$ cat config.mk
export PLATFORM = asap7
export DESIGN_NAME = crc8_stream_appender
export DESIGN_NICKNAME = d
export VERILOG_FILES = /design/src/rtl/crc8_stream_appender.sv
export SDC_FILE = /design/constraint.sdc
export NUM_CORES = 1
export LEC_CHECK = 0
export CAP_MARGIN = 20
export CORE_MARGIN = 1.5
export CORE_UTILIZATION = 55
export CORNER = BC
export CTS_CLUSTER_SIZE = 40
export DETAILED_ROUTE_END_ITERATION = 6
export DONT_BUFFER_PORTS = 1
export HOLD_SLACK_MARGIN = 5.0
export MAX_ROUTING_LAYER = M5
export PLACE_DENSITY = 0.84
export SYNTH_ARGS = -nofsm -noshare
export SYNTH_HDL_FRONTEND = slang
export SYNTH_SLANG_ARGS = --single-unit
$ cat constraint.sdc
# times in ps, capacitances in fF
create_clock -name clk -period 290 [get_ports clk]
set_input_delay 0 -clock clk [delete_from_list [all_inputs] [get_ports clk]]
set_output_delay 0 -clock clk [all_outputs]
set_load 5 [all_outputs]
$ cat src/rtl/crc8_stream_appender.sv
// CRC-8 (poly 0x07, MSB-first) stream appender: passes data bytes through a
// one-entry output register and appends the frame CRC as the final beat.
module crc8_stream_appender #(
    parameter logic [7:0] INIT    = 8'h00,
    parameter logic [7:0] XOR_OUT = 8'h00
) (
    input  logic        clk,
    input  logic        rst,
    input  logic        s_valid,
    output logic        s_ready,
    input  logic [7:0]  s_data,
    input  logic        s_last,
    output logic        m_valid,
    input  logic        m_ready,
    output logic [7:0]  m_data,
    output logic        m_last,
    input  logic        abort,
    output logic [7:0]  crc_value,
    output logic [15:0] frame_count
);

    typedef enum logic [0:0] {
        PASS   = 1'b0,
        APPEND = 1'b1
    } state_t;

    state_t      state_q, state_d;
    logic [7:0]  crc_q, crc_d;
    logic        m_valid_q, m_valid_d;
    logic [7:0]  m_data_q, m_data_d;
    logic        m_last_q, m_last_d;
    logic [15:0] frame_count_q, frame_count_d;

    logic       slot_free;
    logic       in_fire;
    logic       out_fire;
    logic [7:0] crc_upd;

    // Same equations as the combinational byte-CRC stage.
    function automatic logic [7:0] crc8_next(
        input logic [7:0] crc,
        input logic [7:0] data
    );
        logic [7:0] d;
        logic [7:0] n;
        d    = crc ^ data;
        n[0] = d[0] ^ d[6] ^ d[7];
        n[1] = d[0] ^ d[1] ^ d[6];
        n[2] = d[0] ^ d[1] ^ d[2] ^ d[6];
        n[3] = d[1] ^ d[2] ^ d[3] ^ d[7];
        n[4] = d[2] ^ d[3] ^ d[4];
        n[5] = d[3] ^ d[4] ^ d[5];
        n[6] = d[4] ^ d[5] ^ d[6];
        n[7] = d[5] ^ d[6] ^ d[7];
        return n;
    endfunction

    always_comb begin
        slot_free = !m_valid_q || m_ready;
        s_ready   = (state_q == PASS) && slot_free && !abort;
        in_fire   = s_valid && s_ready;
        out_fire  = m_valid_q && m_ready;
        crc_upd   = crc8_next(crc_q, s_data);
    end

    always_comb begin
        state_d       = state_q;
        crc_d         = crc_q;
        m_valid_d     = m_valid_q;
        m_data_d      = m_data_q;
        m_last_d      = m_last_q;
        frame_count_d = frame_count_q;

        if (out_fire && m_last_q) begin
            frame_count_d = frame_count_q + 16'd1;
        end

        if (out_fire) begin
            m_valid_d = 1'b0;
        end

        // Abort only drops CRC state; the beat already in the slot drains.
        if (abort) begin
            state_d = PASS;
            crc_d   = INIT;
        end else begin
            unique case (state_q)
                PASS: begin
                    if (in_fire) begin
                        m_data_d  = s_data;
                        m_last_d  = 1'b0;
                        m_valid_d = 1'b1;
                        crc_d     = crc_upd;
                        if (s_last) begin
                            state_d = APPEND;
                        end
                    end
                end
                APPEND: begin
                    if (slot_free) begin
                        m_data_d  = crc_q ^ XOR_OUT;
                        m_last_d  = 1'b1;
                        m_valid_d = 1'b1;
                        crc_d     = INIT;
                        state_d   = PASS;
                    end
                end
                default: begin
                    state_d = PASS;
                end
            endcase
        end
    end

    always_ff @(posedge clk or posedge rst) begin
        if (rst) begin
            state_q       <= PASS;
            crc_q         <= INIT;
            m_valid_q     <= 1'b0;
            m_data_q      <= 8'h00;
            m_last_q      <= 1'b0;
            frame_count_q <= 16'h0000;
        end else begin
            state_q       <= state_d;
            crc_q         <= crc_d;
            m_valid_q     <= m_valid_d;
            m_data_q      <= m_data_d;
            m_last_q      <= m_last_d;
            frame_count_q <= frame_count_d;
        end
    end

    assign m_valid     = m_valid_q;
    assign m_data      = m_data_q;
    assign m_last      = m_last_q;
    assign crc_value   = crc_q;
    assign frame_count = frame_count_q;

endmodule

==> flow_summary.ini, run 1 <==
[power_and_ir_drop]
power.density_cell_area_nw_per_um2 = 22300
switching_power_mw = 0.315
clock_power_share = 0.149
switching_share = 0.394
leakagePower_nw = 18.8
power_report.internal_total_mw = 0.485
worst_ir_drop_vdd_mv = 4.49
seq_power_share = 0.335
combPwrFrac = 0.516

[place]
routabilityCongestion = 0.548
port_buffers = 0
dp_slack_ps = 49.2
dp_hpwl_um = 404
placed_area_um2 = 31.8

[worst_setup_path]
critPathLaunch = m_valid
critical_r2r_capture = frame_count[15]
worst-endpoint-arrival_ps = 271
crit_path_end_kind = flip-flop
timing_worst_setup_path_type = reg -> reg
critPathMaxFanout = 9
regToRegStartpoint = m_valid
crit_path_start_kind = flip-flop
required_ps = 317
ff2ff_setup_slack_ps = 45
reg2reg_depth = 5

[global_routing]
wire_length_of_the_first_global_routing_pass_um = 892
grt_start_max_net_pins = 36
grt_pass1_vias = 1928
gr-usage-all-layers = 0.0855
global_route.overflow_total = 0

[sta]
drv_slew = 0
period_needed_ps = 245
post-route-period-util = 0.843
hold_violations = 0
worstMarginPinSlew_ps = 225
max_freq_mhz = 4090
final.hold.worst_slack_ps = 7.64
finalWorstSetupSlack_ps = 45.5
setup_total_negative_slack_ps = 0
grt_setup_unrepaired = false
max-slew-margin-rel = 0.297
setup_violations = 0
skew_ps = 3.61

[floorplan]
initial_utilization = 0.572
die_width_um = 10.3
placement_rows = 26
floorplan.die_area_um2 = 105
die_height_um = 10.3
io_pins = 49
placeable_area_um2 = 50.8

[clock_network]
cts_hold_buf = 45
cell_chosen_for_the_clock_root = BUFx2
cts_buffers = 5
cts_tree = built
post-cts-setup-buffer-count = 0
clock_latency_of_the_later_clocked_register_in_the_worst_skew_pair_ps = 40
clock_sinks = 35
htreeDepth = 2
max-clock-path-buffers = 2
clk_pin_slew_worst_paths_ps = 27
post_cts_resized = 0

[synth]
avgSynthCellArea_um2 = 0.153
synthDominantAreaCellType = DFFASRHQNx1
netlist_area_um2 = 29.1
synthMostInstantiatedCell = INVx1
synth_async_sr_flop_share = 1.00
post-synth-top-area-fraction = 0.456
synth_cell_types = 24
yosysWarningCount = 1
synth.top_cells.by_area = DFFASRHQNx1, XNOR2x2, XOR2x2
ys_dominant_reg_cell = DFFASRHQNx1
proportion_of_synthesized_chip_area_in_sequential_cells = 0.456
synth.ff_latch_count = 35
synthTopCellsByCount = INVx1, DFFASRHQNx1, XNOR2x2, AOI21x1, XOR2x2
syn-instance-count = 190

[detailed_routing]
postRouteAntennaNets = 0
drt-total-wl_um = 550
avgViaCountPerCell = 6.02
vias = 1962
remaining_drc_errors = 0
routedWlPerCell_um = 1.69
detail_route.first_pass.iterations = 4
drt_first_iter_violations = 51

[hold_path]
hold_path_class = in -> async

[final_layout]
synth_to_final_area_change_pct = 23.3
fin_util = 0.706
final_cell_area_um2 = 35.9
nets = 287
antenna_cells = 0
layout-drive-gt1-share = 0.398

[run]
maxCapViolCount = 0

[outcome]
status = complete, no violations
==> power by group through the flow <==
| stage | Sequential, mW | Clock, mW | Combinational, mW |
|---|---|---|---|
| floorplan | 0.267 | 0 | 0.373 |
| global placement | 0.272 | 0 | 0.390 |
| detailed placement | 0.273 | 0 | 0.394 |
| CTS | 0.268 | 0.120 | 0.416 |
| global route | 0.272 | 0.126 | 0.429 |
| finish | 0.268 | 0.120 | 0.413 |
==> critical path, cell delays in order (launching register included) <==
cell and delay [ps]:
DFFASRHQNx1 54, OR2x2 22, OR5x1 44, OR5x1 58, OR5x1 43, XNOR2x1 10
==> layer usage <==
layer,global-route usage,part of all wire,routed length [um],vias to the layer above
M6,-,0,0,0
M4,0.0320,0.13,70,26
M1,-,-,-,730
M5,0.0238,0.047,26,0
M7,-,0,0,-
M2,0.137,0.35,194,1058
M3,0.129,0.47,259,148
==> registers in the layout (all words and copies together) (netlist names) <==
| register | flops |
|---|---|
| m_data | 8 |
| frame_count | 16 |
| m_valid | 1 |
| m_last | 1 |
| crc_value | 8 |
| state_q | 1 |
==> per-stage QoR <==
stage	instances	total power, mW
after floorplan	224	0.639
after global placement	273	0.661
after detailed placement	273	0.667
after CTS	326	0.804
after global routing	326	0.827
final	326	0.801
==> how the worst max path moves through the flow <==
stage	endpoint	slack, ps	depth (start not counted)
global route	frame_count[15]	40	5
global placement	frame_count[15]	54	5
finish	frame_count[15]	45	5
floorplan	frame_count[15]	65	6
CTS	frame_count[15]	46	5
detailed placement	frame_count[15]	49	5
==> layout by cell type, fill, tap and decap left out <==
cell	netlist	layout
AO32x1	5	5
DFFASRHQNx1	35	35
AOI21x1	11	11
NOR2x1	6	6
AND3x1	5	5
TIEHIx1	1	35
AO21x1	8	8
XNOR2x2	24	24
INVx1	37	37
OR2x2	2	2
XNOR2x1	3	3
INVx5	0	1
OR3x4	3	3
OR3x1	4	4
OAI21x1	3	3
AND2x2	5	5
NAND2x1	9	9
XOR2x2	11	11
BUFx2	3	50
BUFx3	0	1
OR4x2	1	1
AND4x1	1	1
OA211x2	8	8
INVx3	0	1
OR5x1	3	3
OR2x4	1	1
BUFx12	0	1
==> cell type report <==
| cell class | count | area, um^2 |
|---|---|---|
| repair buffers | 46 | 3.37 |
| inverters | 37 | 1.62 |
| well taps | 52 | 1.52 |
| fillers | 255 | 14.9 |
| tie cells | 35 | 1.53 |
| clock buffers | 6 | 0.598 |
| multi-input cells | 113 | 13.8 |
| flip-flops and latches | 35 | 13.3 |
| clock inverters | 2 | 0.175 |
==> cell families after synthesis <==
kind of cell / Yosys count / share of synthesized area
flip-flops: 35 / 0.456
AND/OR/NAND/NOR: 40 / 0.130
buffers and inverters: 41 / 0.0682
other: 1 / 0.00150
AO/OA/AOI/OAI: 35 / 0.132
XOR/XNOR: 38 / 0.211
Note: power is estimated with default switching activity, not from simulation.
==> run 2, diff against run 1 <==
Settings changed: PLACE_DENSITY 0.84 to 0.87.
Clock period 290 ps to 200 ps, I/O delays scaled along.
==> flow_summary.ini, run 2 (synthesis gave the netlist of run 1 again) <==
[final_layout]
nets = 308
final_cell_mix = BUFx2, INVx1, DFFASRHQNx1, TIEHIx1, XNOR2x2
largest_register_ff_count = 16
final.fill_count = 244
seqCellArea_um2 = 13.3
final_common_cell = BUFx2
multiInputGateArea_um2 = 14.0
antenna_cells = 0
synth_to_final_area_change_pct = 29.5
layout-drive-gt1-share = 0.451
fin_util = 0.741

[clock_network]
cts_buffers = 5
clock_latency_of_the_later_clocked_register_in_the_worst_skew_pair_ps = 39
cts_tree = built
clock_sinks = 35
clk_pin_slew_worst_paths_ps = 26
cell_chosen_for_the_clock_root = BUFx2
max-clock-path-buffers = 2
htreeDepth = 2

[sta]
drv_slew = 0
finalWorstSetupSlack_ps = -6.70
max_freq_mhz = 4840
max-slew-margin-rel = 0.633
period_needed_ps = 207
post-route-period-util = 1.03
setup_violations = 7
hold_violations = 0
skew_ps = 3.63
grt_setup_unrepaired = true
final.hold.worst_slack_ps = 7.77
worstMarginPinSlew_ps = 118

[worst_setup_path]
path_delay_family = simple AND/OR/NAND/NOR gates
timing_worst_setup_path_type = reg -> reg
cp_num_buf_inv = 0
critPathMaxFanout = 8
required_ps = 227
crit_path_end_kind = flip-flop
worst-endpoint-arrival_ps = 233
cpMaxStageDelayCell = DFFASRHQNx1
ff2ff_setup_slack_ps = -7
cp_cell_sequence = OR2x2 > OR5x1 > OR5x2 > OR3x1 > XNOR2x2
crit_path_start_kind = flip-flop
timing.critical_path.slowest_cell_delay_ps = 46

[place]
dp_slack_ps = -9.36
dp_hpwl_um = 426
port_buffers = 0
routabilityCongestion = 0.584

[global_routing]
groute.layer.m4.usage = 0.0320
gr-usage-m3 = 0.143
wire_length_of_the_first_global_routing_pass_um = 941
gr_util_m2 = 0.142
global_route.overflow_total = 0
top_usage_layer = M3
grt_start_max_net_pins = 36
gr-usage-all-layers = 0.0896
grt_pass1_vias = 1963

[floorplan]
placeable_area_um2 = 50.8
placement_rows = 26
floorplan.die_area_um2 = 105
initial_utilization = 0.572
die_width_um = 10.3
die_height_um = 10.3
io_pins = 49

[detailed_routing]
vias = 2052
drt-total-wl_um = 594
remaining_drc_errors = 0
avgViaCountPerCell = 5.91
routedWlPerCell_um = 1.71
detail_route.first_pass.iterations = 4
drt_first_iter_violations = 76
wl_m4_um = 66
m2_wire_length_um = 207
dr_wl_m3_um = 297
postRouteAntennaNets = 0

[power_and_ir_drop]
seq_power_share = 0.327
power.density_cell_area_nw_per_um2 = 31000
switching_share = 0.402
power_report.internal_total_mw = 0.699
worst_ir_drop_vdd_mv = 6.31
clock_power_share = 0.120
combPwrFrac = 0.553
switching_power_mw = 0.470
p_total_mw = 1.17
leakagePower_nw = 20.7

[run]
maxCapViolCount = 0

[hold_path]
hold_path_class = in -> reg

[outcome]
failing_checks = negative setup slack
status = finished, violations left
run 2: cell type report:
| cell class | instances | share of cell area |
|---|---|---|
| well taps | 52 | 0.0403 |
| repair buffers | 67 | 0.137 |
| clock buffers | 5 | 0.00968 |
| multi-input cells | 113 | 0.371 |
| clock inverters | 3 | 0.00620 |
| tie cells | 35 | 0.0407 |
| inverters | 37 | 0.0430 |
| flip-flops and latches | 35 | 0.352 |
run 2: timing repair:
item,4_1_cts,5_1_grt
endpoints found under the hold margin,59,1
endpoints found under the setup margin,7,10
gates resized for setup,1,4
hold buffers,52,1
setup buffers,2,2
pin swaps,3,2
run 2: path summary, 6_finish.rpt:
kind,from,endpoint,cells past startpoint
max in group asynchronous,rst,m_data[4],5
hold reg to reg,m_data[7],m_data[7],1
min in group asynchronous,rst,frame_count[6],5
setup reg to reg,frame_count[0],frame_count[13],5
setup / recovery,frame_count[0],frame_count[13],5
hold / removal,m_ready,frame_count[1],5
run 2: stage by stage:
stage / TNS (ps) / instances / area [um^2]
global placement: -25.4 / 282 / 32.6
CTS: -33.6 / 344 / 37.2
global route: -85.3 / 347 / 37.6
finish: -40.5 / 347 / 37.6
detailed placement: -35.5 / 282 / 32.6
floorplan: -90.5 / 224 / 30.6
run 2: metal layers:
layer	share of wire	up-vias
M1	-	772
M4	0.11	23
M5	0.039	0
M3	0.50	136
M2	0.35	1121
M6	0	0
M7	0	-
run 2: tightest hold or removal path, cell delays in order:
cell and delay (ps):
INVx1 3, BUFx2 12, OR3x4 14, BUFx2 14, XNOR2x2 18
run 2: power groups by stage:
stage,Clock [mW],Combinational (mW),Sequential [mW]
final,0.141,0.647,0.382
after global routing,0.148,0.667,0.387
after CTS,0.141,0.645,0.381
after detailed placement,0,0.602,0.389
after global placement,0,0.594,0.386
after floorplan,0,0.540,0.387
==> run 3, diff against run 2 <==
--- a/config.mk
+++ b/config.mk
@@ -7,8 +7,6 @@
 export LEC_CHECK = 0
 export CAP_MARGIN = 20
-export CORE_MARGIN = 1.5
 export CORE_UTILIZATION = 55
 export CORNER = BC
-export CTS_CLUSTER_SIZE = 40
 export DETAILED_ROUTE_END_ITERATION = 6
 export DONT_BUFFER_PORTS = 1
==> constraint.sdc (replaced) <==
# times in ps, capacitances in fF
create_clock -name clk -period 200 [get_ports clk]
set_input_delay 0 -clock clk [delete_from_list [all_inputs] [get_ports clk]]
set_output_delay 0 -clock clk [all_outputs]
set_load 1 [all_outputs]
==> flow_summary.ini, run 3 (synthesis gave the netlist of run 1 again) <==
[worst_setup_path]
timing.critical_path.slowest_cell_delay_ps = 47
required_ps = 226
cpMaxStageDelayCell = OR5x2
crit_path_start_kind = flip-flop
ff2ff_setup_slack_ps = -10
worst-endpoint-arrival_ps = 236
critPathMaxFanout = 8
reg2reg_depth = 6
cp_cell_sequence = OR2x2 > OR5x1 > OR5x2 > BUFx3 > NOR2x1 > XNOR2x2
crit_path_end_kind = flip-flop
timing_worst_setup_path_type = reg -> reg

[sta]
max_freq_mhz = 4760
drv_slew = 0
skew_ps = 4.03
worstMarginPinSlew_ps = 116
hold_violations = 0
post-route-period-util = 1.05
period_needed_ps = 210
finalWorstSetupSlack_ps = -9.93
setup_total_negative_slack_ps = -45.8
max-slew-margin-rel = 0.638
setup_violations = 7
grt_setup_unrepaired = true
final.hold.worst_slack_ps = 8.11

[power_and_ir_drop]
leakagePower_nw = 20.4
power.density_cell_area_nw_per_um2 = 28700
worst_ir_drop_vdd_mv = 6.03

[final_layout]
final.fill_count = 234
layout-drive-gt1-share = 0.446
nets = 307
final_cell_mix = BUFx2, INVx1, DFFASRHQNx1, TIEHIx1, XNOR2x2
antenna_cells = 0
seqCellArea_um2 = 13.3
multiInputGateArea_um2 = 13.9
fin_util = 0.737
final_common_cell = BUFx2
synth_to_final_area_change_pct = 28.8
largest_register_ff_count = 16

[detailed_routing]
avgViaCountPerCell = 5.81
remaining_drc_errors = 0
drt_first_iter_violations = 46
postRouteAntennaNets = 0
routedWlPerCell_um = 1.65
vias = 2011
drt-total-wl_um = 572
detail_route.first_pass.iterations = 4

[place]
port_buffers = 0
dp_hpwl_um = 400
routabilityCongestion = 0.580
dp_slack_ps = -9.19

[outcome]
status = finished, violations left
failing_checks = negative setup slack

[clock_network]
clock_sinks = 35
max-clock-path-buffers = 2
htreeDepth = 2
cell_chosen_for_the_clock_root = BUFx2
cts_tree = built
clock_latency_of_the_later_clocked_register_in_the_worst_skew_pair_ps = 40
cts_buffers = 5
clk_pin_slew_worst_paths_ps = 28

[hold_path]
hold-path-cell-count = 6
hold_path_class = in -> reg

[global_routing]
gr-usage-all-layers = 0.111
grt_start_max_net_pins = 36
wire_length_of_the_first_global_routing_pass_um = 939
global_route.overflow_total = 0
grt_pass1_vias = 1983

[floorplan]
die_width_um = 9.27
die_height_um = 9.27
placement_rows = 26
placeable_area_um2 = 50.8
io_pins = 49
floorplan.die_area_um2 = 85.9
initial_utilization = 0.572

[run]
maxCapViolCount = 0
run 3: final timing paths:
check,startpoint,end
max in group asynchronous,rst,m_data[4]
worst max-delay path,frame_count[0],frame_count[10]
min in group asynchronous,rst,frame_count[13]
worst min-delay path,m_ready,frame_count[2]
worst max register to register,frame_count[0],frame_count[10]
worst min register to register,m_data[7],m_data[7]
run 3: critical path, delay by kind of cell (launching register included):
kind / cells / cell delay (ps)
buffers and inverters: 1 / 19
and+or+nand+nor: 4 / 109
DFF: 1 / 46
xor gates and xnor gates: 1 / 22
run 3: per-stage QoR:
step	instance area, um^2	power, mW	std cells
3_5_place_dp	32.6	0.889	282
3_3_place_gp	32.6	0.878	282
5_1_grt	37.5	1.11	346
6_report	37.5	1.07	346
2_1_floorplan	30.6	0.827	224
4_1_cts	37.2	1.07	344
run 3: layer usage:
metal	wire [um]	vias up	track usage
M7	0	-	-
M6	0	0	-
M5	23	0	0.0247
M4	74	30	0.0368
M3	292	140	0.180
M2	181	1071	0.173
M1	-	770	-
run 3: final cells by class:
type,count,share of cell area
Tap cell,52,0.0405
Multi-Input combinational cell,113,0.371
Inverter,37,0.0432
Tie cell,35,0.0409
Sequential cell,35,0.354
Timing Repair Buffer,66,0.134
Clock buffer,5,0.00973
Clock inverter,3,0.00623
run 3: what timing repair did:
item                                    in CTS  in global routing
resized for setup                            1                  2
cloned                                       0                  0
hold endpoints to repair                    59                  0
hold buffers                                52                  0
setup buffers                                2                  2
pin swaps                                    3                  4
endpoints found under the setup margin       7                 10
run 3: report_power, final:
part	leakage, nW	switching, mW	internal, mW
clock network	0.381	0.0978	0.0427
logic	15.9	0.208	0.343
registers	4.06	0.0639	0.318
